The PDK used here is ASAP7 with modified .lib files: the timing, capacitance and power values were changed, while the .lef, .gds and wire RC files are unchanged. All results below are for the modified .lib, and differ from what the original PDK gives.

File: src/rtl/mem_bus_arbiter_pkg.sv
// Shared definitions for the memory bus arbiter: sequencer states and owner codes.
package mem_bus_arbiter_pkg;

  typedef enum logic [1:0] {
    IDLE,
    TURN,
    ACC_A,
    ACC_B
  } bus_state_t;

  localparam logic OWN_CPU = 1'b0;
  localparam logic OWN_DMA = 1'b1;

  // Bits needed to hold values 0..max_val (never less than one bit).
  function automatic int unsigned cnt_width(input int unsigned max_val);
    return (max_val < 2) ? 1 : $clog2(max_val + 1);
  endfunction

endpackage

File: src/rtl/mem_bus_arbiter_seq.sv
// Two-phase access strobes for the granted requester, read-data capture and ack pulse.
module mem_access_seq
  import mem_bus_arbiter_pkg::*;
#(
  parameter int unsigned ADDR_W = 16,
  parameter int unsigned DATA_W = 8
) (
  input  logic              clk,
  input  logic              rst,
  input  bus_state_t        state,
  input  logic              sel,
  input  logic              we,
  input  logic [ADDR_W-1:0] addr,
  input  logic [DATA_W-1:0] wdata,
  input  logic [DATA_W-1:0] mem_rdata,
  output logic              mem_cs,
  output logic              mem_oe,
  output logic              mem_we,
  output logic [ADDR_W-1:0] mem_addr,
  output logic [DATA_W-1:0] mem_wdata,
  output logic [DATA_W-1:0] rdata,
  output logic              cpu_ack,
  output logic              dma_ack
);

  logic active;

  // Strobes decode straight from state so a reset releases the bus at once.
  always_comb begin
    active    = (state == ACC_A) || (state == ACC_B);
    mem_cs    = active;
    mem_oe    = active && !we;
    mem_we    = (state == ACC_B) && we;
    mem_addr  = active ? addr : '0;
    mem_wdata = active ? wdata : '0;
  end

  always_ff @(posedge clk or negedge rst) begin
    if (!rst) begin
      cpu_ack <= 1'b0;
      dma_ack <= 1'b0;
      rdata   <= '0;
    end else begin
      cpu_ack <= (state == ACC_B) && (sel == OWN_CPU);
      dma_ack <= (state == ACC_B) && (sel == OWN_DMA);
      if ((state == ACC_B) && !we) begin
        rdata <= mem_rdata;
      end
    end
  end

endmodule

File: src/rtl/mem_bus_arbiter.sv
// Arbitrates the external memory bus between CPU and DMA: grant, turnaround and DMA burst limit.
module mem_bus_arbiter
  import mem_bus_arbiter_pkg::*;
#(
  parameter int unsigned ADDR_W       = 16,
  parameter int unsigned DATA_W       = 8,
  parameter int unsigned TURNAROUND   = 1,
  parameter int unsigned DMA_MAX_BRST = 4
) (
  input  logic              clk,
  input  logic              rst,
  input  logic              cpu_req,
  input  logic              cpu_we,
  input  logic [ADDR_W-1:0] cpu_addr,
  input  logic [DATA_W-1:0] cpu_wdata,
  output logic              cpu_ack,
  input  logic              dma_req,
  input  logic              dma_we,
  input  logic [ADDR_W-1:0] dma_addr,
  input  logic [DATA_W-1:0] dma_wdata,
  output logic              dma_ack,
  output logic [DATA_W-1:0] rdata,
  output logic              owner,
  output logic              mem_cs,
  output logic              mem_oe,
  output logic              mem_we,
  output logic [ADDR_W-1:0] mem_addr,
  output logic [DATA_W-1:0] mem_wdata,
  input  logic [DATA_W-1:0] mem_rdata
);

  localparam int unsigned TURN_W    = cnt_width(TURNAROUND);
  localparam int unsigned BRST_W    = cnt_width(DMA_MAX_BRST);
  localparam int unsigned TURN_LOAD = (TURNAROUND > 0) ? TURNAROUND - 1 : 0;
  localparam logic [BRST_W-1:0] BRST_MAX = BRST_W'(DMA_MAX_BRST);

  bus_state_t        state_q, state_d;
  logic              owner_q, owner_d;
  logic [TURN_W-1:0] turn_cnt_q, turn_cnt_d;
  logic [BRST_W-1:0] brst_cnt_q, brst_cnt_d;
  logic              grant_dma;

  always_ff @(posedge clk or negedge rst) begin
    if (!rst) begin
      state_q    <= IDLE;
      owner_q    <= OWN_CPU;
      turn_cnt_q <= '0;
      brst_cnt_q <= '0;
    end else begin
      state_q    <= state_d;
      owner_q    <= owner_d;
      turn_cnt_q <= turn_cnt_d;
      brst_cnt_q <= brst_cnt_d;
    end
  end

  always_comb begin
    state_d    = state_q;
    owner_d    = owner_q;
    turn_cnt_d = turn_cnt_q;
    brst_cnt_d = brst_cnt_q;
    grant_dma  = dma_req && !(cpu_req && (brst_cnt_q == BRST_MAX));
    case (state_q)
      IDLE: begin
        if (cpu_req || dma_req) begin
          owner_d = grant_dma ? OWN_DMA : OWN_CPU;
          // A DMA grant at the limit only happens with no CPU request, so it just saturates.
          if (grant_dma) begin
            brst_cnt_d = (brst_cnt_q == BRST_MAX) ? brst_cnt_q : brst_cnt_q + 1'b1;
          end else begin
            brst_cnt_d = '0;
          end
          if ((owner_d != owner_q) && (TURNAROUND > 0)) begin
            state_d    = TURN;
            turn_cnt_d = TURN_W'(TURN_LOAD);
          end else begin
            state_d = ACC_A;
          end
        end else begin
          brst_cnt_d = '0;
        end
      end
      TURN: begin
        if (turn_cnt_q == '0) begin
          state_d = ACC_A;
        end else begin
          turn_cnt_d = turn_cnt_q - 1'b1;
        end
      end
      ACC_A:   state_d = ACC_B;
      ACC_B:   state_d = IDLE;
      default: state_d = IDLE;
    endcase
  end

  assign owner = owner_q;

  mem_access_seq #(
    .ADDR_W(ADDR_W),
    .DATA_W(DATA_W)
  ) u_seq (
    .clk      (clk),
    .rst      (rst),
    .state    (state_q),
    .sel      (owner_q),
    .we       ((owner_q == OWN_DMA) ? dma_we : cpu_we),
    .addr     ((owner_q == OWN_DMA) ? dma_addr : cpu_addr),
    .wdata    ((owner_q == OWN_DMA) ? dma_wdata : cpu_wdata),
    .mem_rdata(mem_rdata),
    .mem_cs   (mem_cs),
    .mem_oe   (mem_oe),
    .mem_we   (mem_we),
    .mem_addr (mem_addr),
    .mem_wdata(mem_wdata),
    .rdata    (rdata),
    .cpu_ack  (cpu_ack),
    .dma_ack  (dma_ack)
  );

endmodule

File: config.mk
export PLATFORM = asap7
export DESIGN_NAME = mem_bus_arbiter
export DESIGN_NICKNAME = d
export VERILOG_FILES = /design/src/rtl/mem_bus_arbiter_pkg.sv /design/src/rtl/mem_bus_arbiter_seq.sv /design/src/rtl/mem_bus_arbiter.sv
export SDC_FILE = /design/constraint.sdc
export NUM_CORES = 1
export LEC_CHECK = 0
export ABC_CLOCK_PERIOD_IN_PS = 365
export BUFFER_PORTS_ARGS = -buffer_cell BUFx2_ASAP7_75t_R
export CORE_MARGIN = 3
export CORE_UTILIZATION = 45
export CORNER = TC
export DETAILED_ROUTE_END_ITERATION = 8
export GPL_TIMING_DRIVEN = 0
export PLACE_DENSITY = 0.83
export SLEW_MARGIN = 20
export SYNTH_ARGS = -nofsm -noshare
export SYNTH_HDL_FRONTEND = slang
export SYNTH_SLANG_ARGS = --single-unit
export TC_NLDM_LIB_FILES = /design/modified/asap7sc7p5t_AO_RVT_TT_nldm_211120.lib /design/modified/asap7sc7p5t_INVBUF_RVT_TT_nldm_220122.lib /design/modified/asap7sc7p5t_OA_RVT_TT_nldm_211120.lib /design/modified/asap7sc7p5t_SIMPLE_RVT_TT_nldm_211120.lib /design/modified/asap7sc7p5t_SEQ_RVT_TT_nldm_220123.lib
File: constraint.sdc
# times in ps, capacitances in fF
create_clock -name clk -period 365 [get_ports clk]
set_input_delay 36.5 -clock clk [delete_from_list [all_inputs] [get_ports clk]]
set_output_delay 36.5 -clock clk [all_outputs]
set_load 2 [all_outputs]
File: asap7_excerpts/config.mk
# From asap7/config.mk (excerpt)
# A value set with ?= is a default, which the design's own settings replace.
export DONT_USE_CELLS          = *x1p*_ASAP7* *xp*_ASAP7*
export DONT_USE_CELLS          += SDF* ICG*
export IO_PLACER_H             ?= M4
export IO_PLACER_V             ?= M5
export PLACE_DENSITY ?= 0.60
export MIN_ROUTING_LAYER       ?= M2
export MIN_CLK_ROUTING_LAYER   ?= M4
export MAX_ROUTING_LAYER       ?= M7
File: asap7_excerpts/tech.lef
# From asap7/lef/asap7_tech_1x_201209.lef (excerpt)
LAYER M2
  TYPE ROUTING ;
  DIRECTION HORIZONTAL ;
  WIDTH 0.018 ;
  PITCH 0.045 0.036 ;
END M2
LAYER M3
  TYPE ROUTING ;
  DIRECTION VERTICAL ;
  PITCH 0.036 ;
  WIDTH 0.018 ;
END M3
LAYER M4
  TYPE ROUTING ;
  DIRECTION HORIZONTAL ;
  PITCH 0.048 ;
  WIDTH 0.024 ;
END M4
LAYER M5
  TYPE ROUTING ;
  DIRECTION VERTICAL ;
  PITCH 0.048 ;
  WIDTH 0.024 ;
END M5
LAYER M6
  TYPE ROUTING ;
  DIRECTION HORIZONTAL ;
  PITCH 0.064 ;
  WIDTH 0.032 ;
END M6
LAYER M7
  TYPE ROUTING ;
  DIRECTION VERTICAL ;
  PITCH 0.064 ;
  WIDTH 0.032 ;
  TYPE ROUTING ;
  DIRECTION VERTICAL ;
END M7
# From asap7/lef/asap7sc7p5t_28_R_1x_220121a.lef (excerpt)
SITE asap7sc7p5t
  CLASS CORE ;
  SIZE 0.054 BY 0.270 ;
END asap7sc7p5t
File: asap7_excerpts/setRC.tcl
# From asap7/setRC.tcl (excerpt)
# kohm/um and fF/um, for estimates until the routed wires are extracted.
set_layer_rc -layer M2 -resistance 4.62311E-02 -capacitance 1.84542E-01
set_layer_rc -layer M3 -resistance 3.63251E-02 -capacitance 1.53955E-01
set_layer_rc -layer M4 -resistance 2.03083E-02 -capacitance 1.89434E-01
set_layer_rc -layer M5 -resistance 1.93005E-02 -capacitance 1.71593E-01
set_layer_rc -layer M6 -resistance 1.18619E-02 -capacitance 1.76146E-01
set_layer_rc -layer M7 -resistance 1.25311E-02 -capacitance 1.47030E-01
set_wire_rc -signal -resistance 3.23151E-02 -capacitance 1.73323E-01
set_wire_rc -clock -resistance 5.13971E-02 -capacitance 1.44549E-01
File: asap7_excerpts/modified/cells.lib
/* modified .lib (not the original values) */
/* Excerpt of the modified library that the flow read. Cells: for some kinds of gate, the type with
   the most instances after synthesis (run 1). It also covers part of the worst setup path after
   synthesis (run 1). Delay tables are given for some arcs of that path, cut to the rows and columns
   near its slews and loads. Where several tables fit an arc's edges, the slowest sets its delay;
   tables that set no delay on this path are left out. Further tables are examples, with their first
   few index points only. Units and nominal conditions, the same in each file, are given once.
   Everything else is left out. */
/* /design/modified/asap7sc7p5t_AO_RVT_TT_nldm_211120.lib (modified) */
library (asap7sc7p5t_AO_RVT_TT_nldm_211120) {
  delay_model : table_lookup;
  capacitive_load_unit (1,ff);
  leakage_power_unit : "1pW";
  time_unit : "1ps";
  voltage_unit : "1V";
  nom_voltage : 0.7;
  lu_table_template (delay_template_7x7_x1) {
    variable_1 : input_net_transition;
    variable_2 : total_output_net_capacitance;
  }
  power_lut_template (power_template_7x7_x1) {
    variable_1 : input_transition_time;
    variable_2 : total_output_net_capacitance;
  }
  cell (AO21x1_ASAP7_75t_R) {
    area : 0.08748;
    leakage_power () {
      value : 111.626;
    }
    pin (Y) {
      direction : output;
      function : "(A1 * A2) + (B)";
      timing () {
        related_pin : "B";
        timing_sense : positive_unate;
        timing_type : combinational;
        when : "(!A1 * A2)";
        cell_fall (delay_template_7x7_x1) {
          index_1 ("5, 10");
          index_2 ("0.72, 1.44");
          values ( \
            "23.0991, 26.4859", \
            "24.4848, 27.872" \
          );
        }
      }
      internal_power () {
        related_pin : "B";
        when : "(!A1 * !A2)";
        rise_power (power_template_7x7_x1) {
          index_1 ("5, 10");
          index_2 ("0.72, 1.44");
          values ( \
            "0.103093, 0.107229", \
            "0.0988502, 0.102752" \
          );
        }
      }
    }
    pin (A1) {
      direction : input;
      capacitance : 0.522663;
      rise_capacitance : 0.522663;
      fall_capacitance : 0.51463;
    }
    pin (A2) {
      direction : input;
      capacitance : 0.535819;
      rise_capacitance : 0.535819;
      fall_capacitance : 0.535433;
    }
    pin (B) {
      direction : input;
      capacitance : 0.536493;
      rise_capacitance : 0.530639;
      fall_capacitance : 0.536493;
    }
  }
}
/* /design/modified/asap7sc7p5t_INVBUF_RVT_TT_nldm_220122.lib (modified) */
library (asap7sc7p5t_INVBUF_RVT_TT_nldm_211120) {
  lu_table_template (delay_template_7x7_x1) {
    variable_1 : input_net_transition;
    variable_2 : total_output_net_capacitance;
  }
  cell (BUFx2_ASAP7_75t_R) {
    area : 0.0729;
    leakage_power () {
      value : 88.6769;
    }
    pin (Y) {
      direction : output;
      function : "A";
      timing () {
        related_pin : "A";
        timing_sense : positive_unate;
        timing_type : combinational;
        cell_fall (delay_template_7x7_x1) {
          index_1 ("10, 20, 40, 80");
          index_2 ("2.88, 5.76");
          values ( \
            "24.1537, 29.6276", \
            "27.8919, 33.2961", \
            "34.7585, 40.2539", \
            "44.2465, 50.0248" \
          );
        }
      }
    }
    pin (A) {
      direction : input;
      capacitance : 0.560993;
      rise_capacitance : 0.560993;
      fall_capacitance : 0.560941;
    }
  }
  cell (INVx1_ASAP7_75t_R) {
    area : 0.04374;
    leakage_power () {
      value : 28.1373;
    }
    pin (Y) {
      direction : output;
      function : "!A";
      timing () {
        related_pin : "A";
        timing_sense : negative_unate;
        timing_type : combinational;
        cell_rise (delay_template_7x7_x1) {
          index_1 ("5, 10");
          index_2 ("0.72, 1.44");
          values ( \
            "6.21643, 8.85712", \
            "7.82942, 10.4543" \
          );
        }
      }
    }
    pin (A) {
      direction : input;
      capacitance : 0.719116;
      rise_capacitance : 0.719116;
      fall_capacitance : 0.718791;
    }
  }
}
/* /design/modified/asap7sc7p5t_OA_RVT_TT_nldm_211120.lib (modified) */
library (asap7sc7p5t_OA_RVT_TT_nldm_211120) {
  lu_table_template (delay_template_7x7_x1) {
    variable_1 : input_net_transition;
    variable_2 : total_output_net_capacitance;
  }
  cell (OA21x2_ASAP7_75t_R) {
    area : 0.10206;
    leakage_power () {
      value : 145.814;
    }
    pin (Y) {
      direction : output;
      function : "(A1 * B) + (A2 * B)";
      timing () {
        related_pin : "A1";
        timing_sense : positive_unate;
        timing_type : combinational;
        cell_rise (delay_template_7x7_x1) {
          index_1 ("5, 10, 20");
          index_2 ("1.44, 2.88, 5.76");
          values ( \
            "22.297, 26.1955, 32.9619", \
            "23.9047, 27.8005, 34.5585", \
            "27.404, 31.2406, 38.0105" \
          );
        }
      }
    }
    pin (A1) {
      direction : input;
      capacitance : 0.465935;
      rise_capacitance : 0.459602;
      fall_capacitance : 0.465935;
    }
    pin (A2) {
      direction : input;
      capacitance : 0.491308;
      rise_capacitance : 0.490496;
      fall_capacitance : 0.491308;
    }
    pin (B) {
      direction : input;
      capacitance : 0.481029;
      rise_capacitance : 0.481029;
      fall_capacitance : 0.474693;
    }
  }
}
/* /design/modified/asap7sc7p5t_SIMPLE_RVT_TT_nldm_211120.lib (modified) */
library (asap7sc7p5t_SIMPLE_RVT_TT_nldm_211120) {
  lu_table_template (delay_template_7x7_x1) {
    variable_1 : input_net_transition;
    variable_2 : total_output_net_capacitance;
  }
  power_lut_template (power_template_7x7_x1) {
    variable_1 : input_transition_time;
    variable_2 : total_output_net_capacitance;
  }
  cell (AND2x2_ASAP7_75t_R) {
    area : 0.08748;
    leakage_power () {
      value : 178.245;
    }
    pin (Y) {
      direction : output;
      function : "(A * B)";
      timing () {
        related_pin : "A";
        timing_sense : positive_unate;
        timing_type : combinational;
        cell_fall (delay_template_7x7_x1) {
          index_1 ("20, 40");
          index_2 ("1.44, 2.88, 5.76");
          values ( \
            "35.3332, 39.6588, 46.9938", \
            "44.5637, 49.0138, 56.4209" \
          );
        }
      }
      timing () {
        related_pin : "B";
        timing_sense : positive_unate;
        timing_type : combinational;
        cell_fall (delay_template_7x7_x1) {
          index_1 ("5, 10, 20");
          index_2 ("1.44, 2.88");
          values ( \
            "26.4206, 30.7219", \
            "28.7701, 33.0952", \
            "33.8778, 38.1748" \
          );
        }
      }
      internal_power () {
        related_pin : "B";
        rise_power (power_template_7x7_x1) {
          index_1 ("5, 10, 20");
          index_2 ("1.44, 2.88");
          values ( \
            "0.119066, 0.124456", \
            "0.116766, 0.122097", \
            "0.112624, 0.115718" \
          );
        }
      }
    }
    pin (A) {
      direction : input;
      capacitance : 0.44466;
      rise_capacitance : 0.44466;
      fall_capacitance : 0.432495;
    }
    pin (B) {
      direction : input;
      capacitance : 0.484216;
      rise_capacitance : 0.483943;
      fall_capacitance : 0.484216;
    }
  }
  cell (NAND2x1_ASAP7_75t_R) {
    area : 0.08748;
    leakage_power () {
      value : 90.3231;
    }
    pin (Y) {
      direction : output;
      function : "(!A) + (!B)";
      timing () {
        related_pin : "A";
        timing_sense : negative_unate;
        timing_type : combinational;
        cell_rise (delay_template_7x7_x1) {
          index_1 ("5, 10");
          index_2 ("0.72, 1.44, 2.88");
          values ( \
            "11.1035, 14.2752, 20.4614", \
            "12.939, 16.2148, 22.3803" \
          );
        }
      }
    }
    pin (A) {
      direction : input;
      capacitance : 1.109;
      rise_capacitance : 1.109;
      fall_capacitance : 1.06845;
    }
    pin (B) {
      direction : input;
      capacitance : 1.10917;
      rise_capacitance : 1.1075;
      fall_capacitance : 1.10917;
    }
  }
  cell (NOR2x1_ASAP7_75t_R) {
    area : 0.08748;
    leakage_power () {
      value : 66.4709;
    }
    pin (Y) {
      direction : output;
      function : "(!A * !B)";
      timing () {
        related_pin : "A";
        timing_sense : negative_unate;
        timing_type : combinational;
        cell_rise (delay_template_7x7_x1) {
          index_1 ("5, 10");
          index_2 ("0.72, 1.44");
          values ( \
            "9.02126, 11.7484", \
            "10.4828, 13.2314" \
          );
        }
      }
    }
    pin (A) {
      direction : input;
      capacitance : 1.0314;
      rise_capacitance : 0.992655;
      fall_capacitance : 1.0314;
    }
    pin (B) {
      direction : input;
      capacitance : 1.0477;
      rise_capacitance : 1.0477;
      fall_capacitance : 1.04515;
    }
  }
  cell (OR4x1_ASAP7_75t_R) {
    area : 0.10206;
    leakage_power () {
      value : 68.3967;
    }
    pin (Y) {
      direction : output;
      function : "(A) + (B) + (C) + (D)";
      timing () {
        related_pin : "A";
        timing_sense : positive_unate;
        timing_type : combinational;
        cell_rise (delay_template_7x7_x1) {
          index_1 ("5, 10");
          index_2 ("0.72, 1.44");
          values ( \
            "16.6007, 20.3715", \
            "18.6854, 22.4384" \
          );
        }
      }
    }
    pin (A) {
      direction : input;
      capacitance : 0.673678;
      rise_capacitance : 0.673678;
      fall_capacitance : 0.669523;
    }
    pin (B) {
      direction : input;
      capacitance : 0.623596;
      rise_capacitance : 0.611414;
      fall_capacitance : 0.623596;
    }
    pin (C) {
      direction : input;
      capacitance : 0.618988;
      rise_capacitance : 0.606843;
      fall_capacitance : 0.618988;
    }
    pin (D) {
      direction : input;
      capacitance : 0.640972;
      rise_capacitance : 0.626915;
      fall_capacitance : 0.640972;
    }
  }
  cell (TIEHIx1_ASAP7_75t_R) {
    area : 0.04374;
    leakage_power () {
      value : 0.613783;
    }
    pin (H) {
      direction : output;
      function : "1";
    }
  }
}
/* /design/modified/asap7sc7p5t_SEQ_RVT_TT_nldm_220123.lib (modified) */
library (asap7sc7p5t_SEQ_RVT_TT_nldm_220123) {
  lu_table_template (delay_template_7x7) {
    variable_1 : input_net_transition;
    variable_2 : total_output_net_capacitance;
  }
  power_lut_template (passive_power_template_7x1) {
    variable_1 : input_transition_time;
  }
  cell (DFFASRHQNx1_ASAP7_75t_R) {
    area : 0.37908;
    leakage_power () {
      value : 282.784;
    }
    pin (QN) {
      direction : output;
      function : "IQN";
      timing () {
        related_pin : "CLK";
        timing_sense : non_unate;
        timing_type : rising_edge;
        cell_fall (delay_template_7x7) {
          index_1 ("5, 10");
          index_2 ("1.44, 2.88");
          values ( \
            "59.2957, 68.5604", \
            "61.0551, 70.3243" \
          );
        }
      }
    }
    pin (CLK) {
      direction : input;
      capacitance : 0.573995;
      rise_capacitance : 0.573995;
      fall_capacitance : 0.571759;
      internal_power () {
        when : "(!D * !RESETN * !SETN * !QN)";
        rise_power (passive_power_template_7x1) {
          index_1 ("5, 10, 20");
          values ( \
            "0.261674, 0.258826, 0.254043" \
          );
        }
      }
    }
    pin (D) {
      direction : input;
      capacitance : 0.696482;
      rise_capacitance : 0.696482;
      fall_capacitance : 0.692856;
    }
    pin (RESETN) {
      direction : input;
      capacitance : 0.91734;
      rise_capacitance : 0.91734;
      fall_capacitance : 0.914282;
    }
    pin (SETN) {
      direction : input;
      capacitance : 1.33852;
      rise_capacitance : 1.33578;
      fall_capacitance : 1.33852;
    }
    ff (IQN,IQNN) {
      clear : "!SETN";
      clocked_on : "CLK";
      next_state : "!D";
      preset : "!RESETN";
    }
  }
}
Results with the modified .lib:
# == Cells and area after synthesis (run 1), for the excerpt's cell types ==
# synth_cells_by_type
cell_type,count,area_um2
AND2x2,56,4.899
AO21x1,29,2.537
INVx1,18,0.787
DFFASRHQNx1,16,6.065
NAND2x1,11,0.962
BUFx2,9,0.656
OA21x2,8,0.816
NOR2x1,2,0.175
OR4x1,1,0.102
TIEHIx1,1,0.044
other types (12),16,2.172
total,167,19.216

# == Cell delays on the worst setup path before layout (run 1) ==
# Ideal clock, no wire load.
# synth_path_start
path_kind,register to output
launch_clk_at_ps,0.0
# synth_arcs
cell_type,pins,edges,input_slew_ps,fanout,output_load_fF,cell_delay_ps,t_out_ps
DFFASRHQNx1,CLK->QN,rise->fall,0.0,3,1.71,59.3,59.3
BUFx2,A->Y,fall->fall,30.3,10,4.58,34.7,93.9
BUFx2,A->Y,fall->fall,21.1,10,4.53,31.3,125.3
AND2x2,A->Y,fall->fall,20.6,1,0.54,32.9,158.2
AO21x1,B->Y,fall->fall,10.0,1,0.48,23.4,181.6
AND2x2,B->Y,fall->fall,9.7,1,2.00,30.3,211.9
# synth_path_end
arrival_time_ps,211.9
t_required_ps,328.5
path_slack_ps,116.6

Results with the modified .lib:
==> impl_metrics.tcl, run 1 <==
set metrics [dict create \
    m2_length_um 162 \
    crit_slowest_cell "DFFASRHQNx1" \
    pwr-share-clk_pct 6.2 \
    ff2ff_setup_slack_ps 102 \
    syn_area_um2 19.2 \
    cp.required_ps 329 \
    cts_tree "done" \
    grt_use_total_pct 5.15 \
    hpwlAfterDp_um 608 \
    syn_to_final_growth_pct 50.1 \
    dr.pass1.iters 3 \
    htree_levels 1 \
    postRouteWirelength_um 673 \
    yosys.cell_count.top_type "AND2x2" \
    crit_top_cell "BUFx2" \
    relSlewSlack_pct 73.0 \
    root_buffer "BUFx2" \
    io_pins 100 \
    synth_area_leaders "DFFASRHQNx1 (32%), AND2x2 (25%), AO21x1 (13%)" \
    clk-insertion-delay-late_ps 49 \
    powerDensity_mw_per_mm2 16000 \
    layout_setup_ws_ps 25.0 \
    coreArea_um2 40.2 \
    num_antenna_cells 0 \
    die-area_um2 157 \
    grt_pass1_wl_um 972 \
    ys_warn_count 1 \
    crit_chain "BUFx2 > BUFx2 > AND2x2 > AO21x1 > AND2x2 > BUFx2" \
    grt_pass1_vias 1780 \
    p_leak_nw 19.7 \
    port_buffers 99 \
    critPathTopFamily "buffers and inverters" \
    clock_sinks 16 \
    cp_num_cells 6 \
    yosys.area.top_type "DFFASRHQNx1" \
    ctsResizeCount 0 \
    wl_per_cell_um 2.03 \
    p_int_w 0.000252 \
    rsz0062_at_grt "false" \
    ys_ff_latch 16 \
    finClkSkew_ps 4.86 \
    endpoint_kind "output port" \
    switching_share_pct 45.3 \
    clk_pin_slew_ps 35 \
    crit_path_max_incr_delay_ps 72 \
    slew_viol_final 0 \
    die_w_um 12.5 \
    status "finished clean" \
    cp.arrival_ps 304 \
    crit_type "flip-flop to output port" \
    min_from "mem_rdata[6]" \
    start_kind "flip-flop" \
    reg2reg_to "u_seq.rdata[3]$_DFFE_PN0P_" \
    avgSynthCellArea_um2 0.115 \
    cap_violations 0 \
    netlist_instances 167 \
    critPathMaxFanout 10 \
    finalHoldViolations 0 \
    wl_m3_um 243 \
    wl_m4_um 146 \
    cts_setup_buffers 0 \
    ir_drop_v 0.00504 \
    max_freq_ghz 2.94 \
    synth_cell_types 22 \
    synth_top_area_share_pct 31.6 \
    tns_ps 0 \
    drt_iter0_markers 51 \
    start_util_pct 47.8 \
    worst_pin_slew_ps 86.3 \
    drc 0 \
    rr_worst_depth 6 \
    die_y_um 12.5 \
    dr_total_vias 1778 \
    drt.antenna.violating_nets 0 \
    place_ws_ps 83.5 \
    reg2reg_from "state_q[0]$_DFFE_PN0P_" \
    grt_max_degree 17 \
    setup_viol 0 \
    finalNetCount 349 \
    path_buf_inv 3 \
    clk_path_buf_depth 2 \
    avgViaCountPerCell 5.36 \
    grt.overflow.total 0 \
    worst_hold_path_type "input pin to flip-flop" \
    rows 23 \
    min_path_cells 2 \
    async_flop_share_pct 100 \
    netlist_top_cells_count "AND2x2 (56), AO21x1 (29), INVx1 (18)" \
    hold_end "u_seq.rdata[6]$_DFFE_PN0P_" \
    cts_buffers 3 \
    power_switching_w 0.000209 \
    finalWeightedCongestion 0.501 \
    drive_gt1_share_pct 64.7 \
    ys.flop_type "DFFASRHQNx1" \
    finalCriticalPeriod_ps 340 \
    pwr-share-comb_pct 70.9 \
    fin_crit_sh_pct 93.2 \
    synth-seq-area-share_pct 31.6 \
    seqPwrFrac_pct 22.9 \
]
[kinds of logic (layout without fill, tap and decap cells)]
| family | after synthesis | after routing | share of synthesized area, % |
|---|---|---|---|
| other | 1 | 16 | 0.228 |
| buffers and inverters | 30 | 134 | 10.4 |
| AO/OA/AOI/OAI | 44 | 44 | 22.5 |
| flip-flops | 16 | 16 | 31.6 |
| AND/OR/NAND/NOR | 76 | 76 | 35.3 |
[cell type report]
class                      count  area (µm²)
tie                           16       0.700
fill                         225        11.4
multi-input combinational    120        11.1
timing repair buffer         100        7.29
inverter                      18       0.787
tap                           46        1.34
buffer                        12        1.21
sequential                    16        6.07
clock buffer                   4       0.335
[repair_timing]
item | 4_1_cts | 5_1_grt
endpoints found under the setup margin | 0 | 0
hold buffers | 1 | 0
endpoints found under the hold margin | 16 | 0
[metal layers]
metal  part of all wire, %  track usage, %  up-vias
M7                       0               0        -
M6                       0               0        0
M5                      18            5.64        0
M4                      22            5.51       60
M3                      36            8.06      140
M2                      24            7.12      823
M1                       -               -      755
[per-stage QoR]
step	cell area [µm²]	utilization, %	hold WS [ps]	instances	power (W)
4_1_cts	28.8	71.7	4.17	332	0.000470
5_1_grt	28.8	71.7	2.33	332	0.000488
2_1_floorplan	19.9	-	14.9	182	0.000349
3_3_place_gp	28.4	70.7	51.3	327	0.000439
3_5_place_dp	28.4	70.7	52.1	327	0.000442
6_report	28.8	71.7	5.25	332	0.000462
[power by group through the flow]
stage | sequential, W | combinational (W) | clock (W)
CTS | 0.000106 | 0.000335 | 0.0000291
floorplan | 0.000105 | 0.000244 | 0
global route | 0.000108 | 0.000350 | 0.0000305
finish | 0.000106 | 0.000328 | 0.0000286
global placement | 0.000107 | 0.000332 | 0
detailed placement | 0.000107 | 0.000334 | 0
[sequential cells by signal (all words and copies together), names as in the netlist]
name,flops
u_seq.cpu_ack,1
brst_cnt_q,3
state_q,2
u_seq.dma_ack,1
owner,1
u_seq.rdata,8
[cells in the final DEF, fill, tap and decap left out]
| cell | instances |
|---|---|
| NOR2x1 | 2 |
| AND2x4 | 1 |
| TIEHIx1 | 16 |
| BUFx4f | 1 |
| OA211x2 | 1 |
| AO221x1 | 2 |
| OR2x2 | 1 |
| INVx1 | 18 |
| AO32x1 | 2 |
| BUFx2 | 112 |
| OR4x1 | 1 |
| AO21x2 | 1 |
| AND5x1 | 1 |
| OA21x2 | 8 |
| OR3x1 | 1 |
| AND2x2 | 56 |
| AND4x1 | 2 |
| AO21x1 | 29 |
| DFFASRHQNx1 | 16 |
| BUFx12f | 1 |
| BUFx6f | 2 |
| AO211x2 | 1 |
| NAND2x1 | 11 |
[worst max-delay path by stage]
stage	end	slack (ps)	startpoint
global placement	mem_addr[3]	83	owner$_DFFE_PN0P_
detailed placement	mem_addr[11]	84	owner$_DFFE_PN0P_
CTS	mem_addr[11]	22	owner$_DFFE_PN0P_
finish	mem_addr[11]	25	owner$_DFFE_PN0P_
floorplan	mem_addr[11]	117	owner$_DFFE_PN0P_
global route	mem_addr[11]	11	owner$_DFFE_PN0P_
Power figures use the tool's default switching activity.
==> inputs of run 2 (changes only) <==
Settings changed: RECOVER_POWER set to 50.
Results with the modified .lib:
==> impl_metrics.tcl, run 2 (same netlist as run 1, synthesis figures left out) <==
set metrics [dict create \
    status "finished clean" \
    num_antenna_cells 0 \
    rsz0062_at_grt "false" \
    die_y_um 12.5 \
    p_leak_nw 19.5 \
    pwr-share-clk_pct 6.2 \
    drc 0 \
    grt_max_degree 17 \
    dr.pass1.iters 2 \
    cts_tree "done" \
    layout_common_cells "BUFx2 (113), AND2x2 (57), AO21x1 (29)" \
    regMostFlops "u_seq.rdata" \
    clk-insertion-delay-late_ps 49 \
    start_kind "flip-flop" \
    cap_violations 0 \
    p_total_w 0.000459 \
    worst_hold_slack_ps 5.57 \
    finClkSkew_ps 4.74 \
    avgViaCountPerCell 5.37 \
    start_util_pct 47.8 \
    fin_area_um2 28.7 \
    drt_iter0_markers 59 \
    pwr-share-comb_pct 70.8 \
    finalNetCount 349 \
    tns_ps 0 \
    top_regs "u_seq.rdata x8, brst_cnt_q x3, state_q x2" \
    crit_type "flip-flop to output port" \
    clk_path_buf_depth 2 \
    slew_viol_final 0 \
    clock_sinks 16 \
    clk_pin_slew_ps 35 \
    fill_cells 227 \
    crit_slowest_cell "DFFASRHQNx1" \
    endpoint_kind "output port" \
    cts_buffers 3 \
    hpwlAfterDp_um 608 \
    p_int_w 0.000250 \
    finalWeightedCongestion 0.501 \
    grt_pass1_wl_um 972 \
    drive_gt1_share_pct 64.7 \
    crit_chain "BUFx2 > BUFx2 > AND2x2 > AO21x1 > AND2x2 > BUFx2" \
    power_switching_w 0.000208 \
    powerDensity_mw_per_mm2 16000 \
    instances_no_fill 332 \
    seqPwrFrac_pct 22.9 \
    setup_viol 0 \
    critPathMaxFanout 10 \
    finalCriticalPeriod_ps 340 \
    layout_commonest_cell "BUFx2" \
    postRouteWirelength_um 675 \
    max_freq_ghz 2.94 \
    root_buffer "BUFx2" \
    coreArea_um2 40.2 \
    die_w_um 12.5 \
    ir_drop_v 0.00502 \
    drt.antenna.violating_nets 0 \
    worst_pin_slew_ps 86.1 \
    cp.arrival_ps 303 \
    grt_pass1_vias 1780 \
    port_buffers 99 \
    wl_per_cell_um 2.03 \
    dr_total_vias 1784 \
    numPlacedInstances 327 \
    io_pins 100 \
    die-area_um2 157 \
    worst_hold_path_type "input pin to flip-flop" \
    cp.required_ps 329 \
    switching_share_pct 45.4 \
    largest_reg_flops 8 \
    crit_path_max_incr_delay_ps 72 \
    crit_top_cell "BUFx2" \
    finalHoldViolations 0 \
    fin_crit_sh_pct 93.1 \
    rows 23 \
    cts_setup_buffers 0 \
    dpl_cell_area_um2 28.4 \
    grt.overflow.total 0 \
    htree_levels 1 \
    relSlewSlack_pct 73.1 \
    grt_use_total_pct 5.15 \
    syn_to_final_growth_pct 49.4 \
]
run 2: cell types whose count changed in the layout (fill, tap and decap cells not counted):
cell    change
BUFx6f      -1
AND2x4      -1
BUFx2       +1
AND2x2      +1
run 2: cell type report:
cell class	instances	area (µm²)	area share (%)
tie cells	16	0.700	2.44
plain buffers	12	1.14	3.96
repair buffers	100	7.29	25.4
inverters	18	0.787	2.74
well taps	46	1.34	4.67
multi-input cells	120	11.1	38.5
clock buffers	4	0.335	1.17
flip-flops and latches	16	6.07	21.1
run 2: what timing repair did:
action,CTS,global route
hold buffers,1,0
resized for setup,0,0
endpoints found under the hold margin,16,0
run 2: final timing paths:
check	cells after the start	start	to	slack [ps]
min reg2reg	2	u_seq.rdata[4]$_DFFE_PN0P_	u_seq.rdata[4]$_DFFE_PN0P_	72
min	2	mem_rdata[6]	u_seq.rdata[6]$_DFFE_PN0P_	6
min in group asynchronous	2	rst	brst_cnt_q[2]$_DFFE_PN0P_	9
max	6	owner$_DFFE_PN0P_	mem_addr[11]	25
max in group asynchronous	2	rst	u_seq.rdata[3]$_DFFE_PN0P_	331
max reg2reg	6	state_q[0]$_DFFE_PN0P_	u_seq.rdata[3]$_DFFE_PN0P_	88
run 2: power by group through the flow:
stage	sequential, W	combinational [W]	clock, W
after floorplan	0.000105	0.000244	0
after global placement	0.000107	0.000332	0
after detailed placement	0.000107	0.000334	0
after CTS	0.000106	0.000335	0.0000291
after global routing	0.000107	0.000347	0.0000305
final	0.000105	0.000325	0.0000285
run 2: through the flow:
stage | util (%) | setup WS [ps]
6_report | 71.3 | 25.3
5_1_grt | 71.3 | 11.4
4_1_cts | 71.7 | 22.4
3_5_place_dp | 70.7 | 83.5
3_3_place_gp | 70.7 | 83.2
2_1_floorplan | - | 117
run 2: layer usage:
metal | routed length (µm) | vias to the layer above | GRT usage, %
M1 | - | 755 | -
M2 | 163 | 829 | 7.12
M3 | 246 | 139 | 8.06
M4 | 145 | 61 | 5.51
M5 | 119 | 0 | 5.64
M6 | 0 | 0 | 0
M7 | 0 | - | 0
run 2: critical path, delay by kind of cell (launching register included):
kind,cells,cell delay (ps)
compound gates,1,24
buf+inv,3,95
flops,1,72
simple gates,2,62
==> inputs of run 3 (changes only) <==
Settings changed: HOLD_SLACK_MARGIN set to 15.0, REMOVE_ABC_BUFFERS set to 1.
Results with the modified .lib:
==> impl_metrics.tcl, run 3 (same netlist as run 1, synthesis figures left out) <==
set metrics [dict create \
    status "finished clean" \
    num_antenna_cells 0 \
    reg2reg_to "u_seq.rdata[3]$_DFFE_PN0P_" \
    worstSetupStartpoint "owner$_DFFE_PN0P_" \
    root_buffer "BUFx2" \
    wl_m4_um 107 \
    die_w_um 12.5 \
    cp.required_ps 329 \
    dr.pass1.iters 2 \
    syn_to_final_growth_pct 48.3 \
    cp.arrival_ps 300 \
    io_pins 100 \
    multi_input_area_um2 11.1 \
    dpl_cell_area_um2 27.2 \
    layout_commonest_cell "BUFx2" \
    die-area_um2 157 \
    worstSetupEndpoint "mem_addr[9]" \
    crit_type "flip-flop to output port" \
    start_util_pct 47.8 \
    finalCriticalPeriod_ps 337 \
    seqPwrFrac_pct 24.8 \
    powerDensity_mw_per_mm2 15600 \
    drc 0 \
    start_kind "flip-flop" \
    power_switching_w 0.000205 \
    cap_violations 0 \
    finClkSkew_ps 5.09 \
    rows 23 \
    grt_max_degree 31 \
    hpwlAfterDp_um 591 \
    regMostFlops "u_seq.rdata" \
    cts_tree "done" \
    cts_buffers 3 \
    clk_pin_slew_ps 32 \
    avgViaCountPerCell 5.47 \
    rsz0062_at_grt "false" \
    postRouteWirelength_um 694 \
    p_leak_nw 19.0 \
    switching_share_pct 46.1 \
    die_y_um 12.5 \
    top_regs "u_seq.rdata x8, brst_cnt_q x3, state_q x2" \
    wl_m3_um 290 \
    pwr-share-comb_pct 68.9 \
    reg2reg_from "owner$_DFFE_PN0P_" \
    coreArea_um2 40.2 \
    register_area_um2 6.07 \
    ff2ff_setup_slack_ps 83 \
    pwr-share-clk_pct 6.3 \
    wl_per_cell_um 2.09 \
    slew_viol_final 0 \
    htree_levels 1 \
    worst_hold_path_type "input pin to flip-flop" \
    rr_worst_depth 3 \
    setup_viol 0 \
    fill_cells 257 \
    ir_drop_v 0.00482 \
    finalHoldViolations 0 \
    p_int_w 0.000239 \
    drt_iter0_markers 30 \
    fin_area_um2 28.5 \
    grt_pass1_wl_um 990 \
    dr_total_vias 1815 \
    place_ws_ps -43.8 \
    clk_path_buf_depth 2 \
    max_freq_ghz 2.97 \
    clock_sinks 16 \
    largest_reg_flops 8 \
    relSlewSlack_pct 59.8 \
    fin_crit_sh_pct 92.2 \
    critPathMaxFanout 15 \
    grt.overflow.total 0 \
    drive_gt1_share_pct 65.0 \
    worst_hold_slack_ps 17.6 \
    finalWeightedCongestion 0.495 \
    grt_use_total_pct 5.29 \
    m2_length_um 144 \
    worst_pin_slew_ps 129 \
    post-route-util_pct 70.8 \
    layout_setup_ws_ps 28.4 \
    finalNetCount 349 \
    layout_common_cells "BUFx2 (113), AND2x2 (57), AO21x1 (29)" \
    drt.antenna.violating_nets 0 \
    clk-insertion-delay-late_ps 48 \
    endpoint_kind "output port" \
    port_buffers 99 \
    grt_pass1_vias 1816 \
]
[run 3: per-stage QoR]
step	setup TNS (ps)	total power, W	instances
floorplan	0	0.000326	170
CTS	0	0.000450	330
finish	0	0.000444	332
detailed placement	-880	0.000419	315
global placement	-970	0.000416	315
global route	0	0.000469	332
[run 3: cell type report]
| cell class | instances | share of cell area [%] |
|---|---|---|
| Sequential cell | 16 | 21.3 |
| Clock buffer | 4 | 1.18 |
| Timing Repair Buffer | 112 | 28.8 |
| Inverter | 18 | 2.81 |
| Tie cell | 16 | 2.46 |
| Multi-Input combinational cell | 120 | 38.8 |
| Tap cell | 46 | 4.71 |
[run 3: worst max-delay path, stage by stage, from the launching register on]
cell and delay [ps]:
DFFASRHQNx1 84, BUFx2 49, AND2x2 42, AO21x1 24
AND2x2 27, BUFx2 25
[run 3: power by group through the flow]
stage	combinational, W	sequential [W]	clock (W)
global placement	0.000295	0.000121	0
finish	0.000306	0.000110	0.0000280
CTS	0.000307	0.000115	0.0000282
detailed placement	0.000298	0.000121	0
global route	0.000327	0.000112	0.0000298
floorplan	0.000210	0.000116	0
[run 3: routing by layer]
metal | vias up | part of all wire, % | track usage, %
M5 | 0 | 22 | 6.88
M6 | 0 | 0 | 0
M4 | 80 | 15 | 4.09
M7 | - | 0 | 0
M3 | 129 | 42 | 9.46
M2 | 851 | 21 | 6.38
M1 | 755 | - | -
[run 3: timing repair]
item / CTS / global route
hold buffers: 10 / 0
setup endpoints to repair: 37 / 25
endpoints found under the hold margin: 24 / 0
gates resized for setup: 1 / 0
setup buffers: 1 / 2
[run 3: worst min-delay path by stage]
stage,cells after the start,end,slack (ps),start
after floorplan,0,brst_cnt_q[0]$_DFFE_PN0P_,15,rst
after global placement,1,u_seq.rdata[1]$_DFFE_PN0P_,51,rst
after detailed placement,1,u_seq.rdata[1]$_DFFE_PN0P_,52,rst
after CTS,3,owner$_DFFE_PN0P_,17,cpu_req
after global routing,3,owner$_DFFE_PN0P_,18,cpu_req
final,3,owner$_DFFE_PN0P_,18,cpu_req
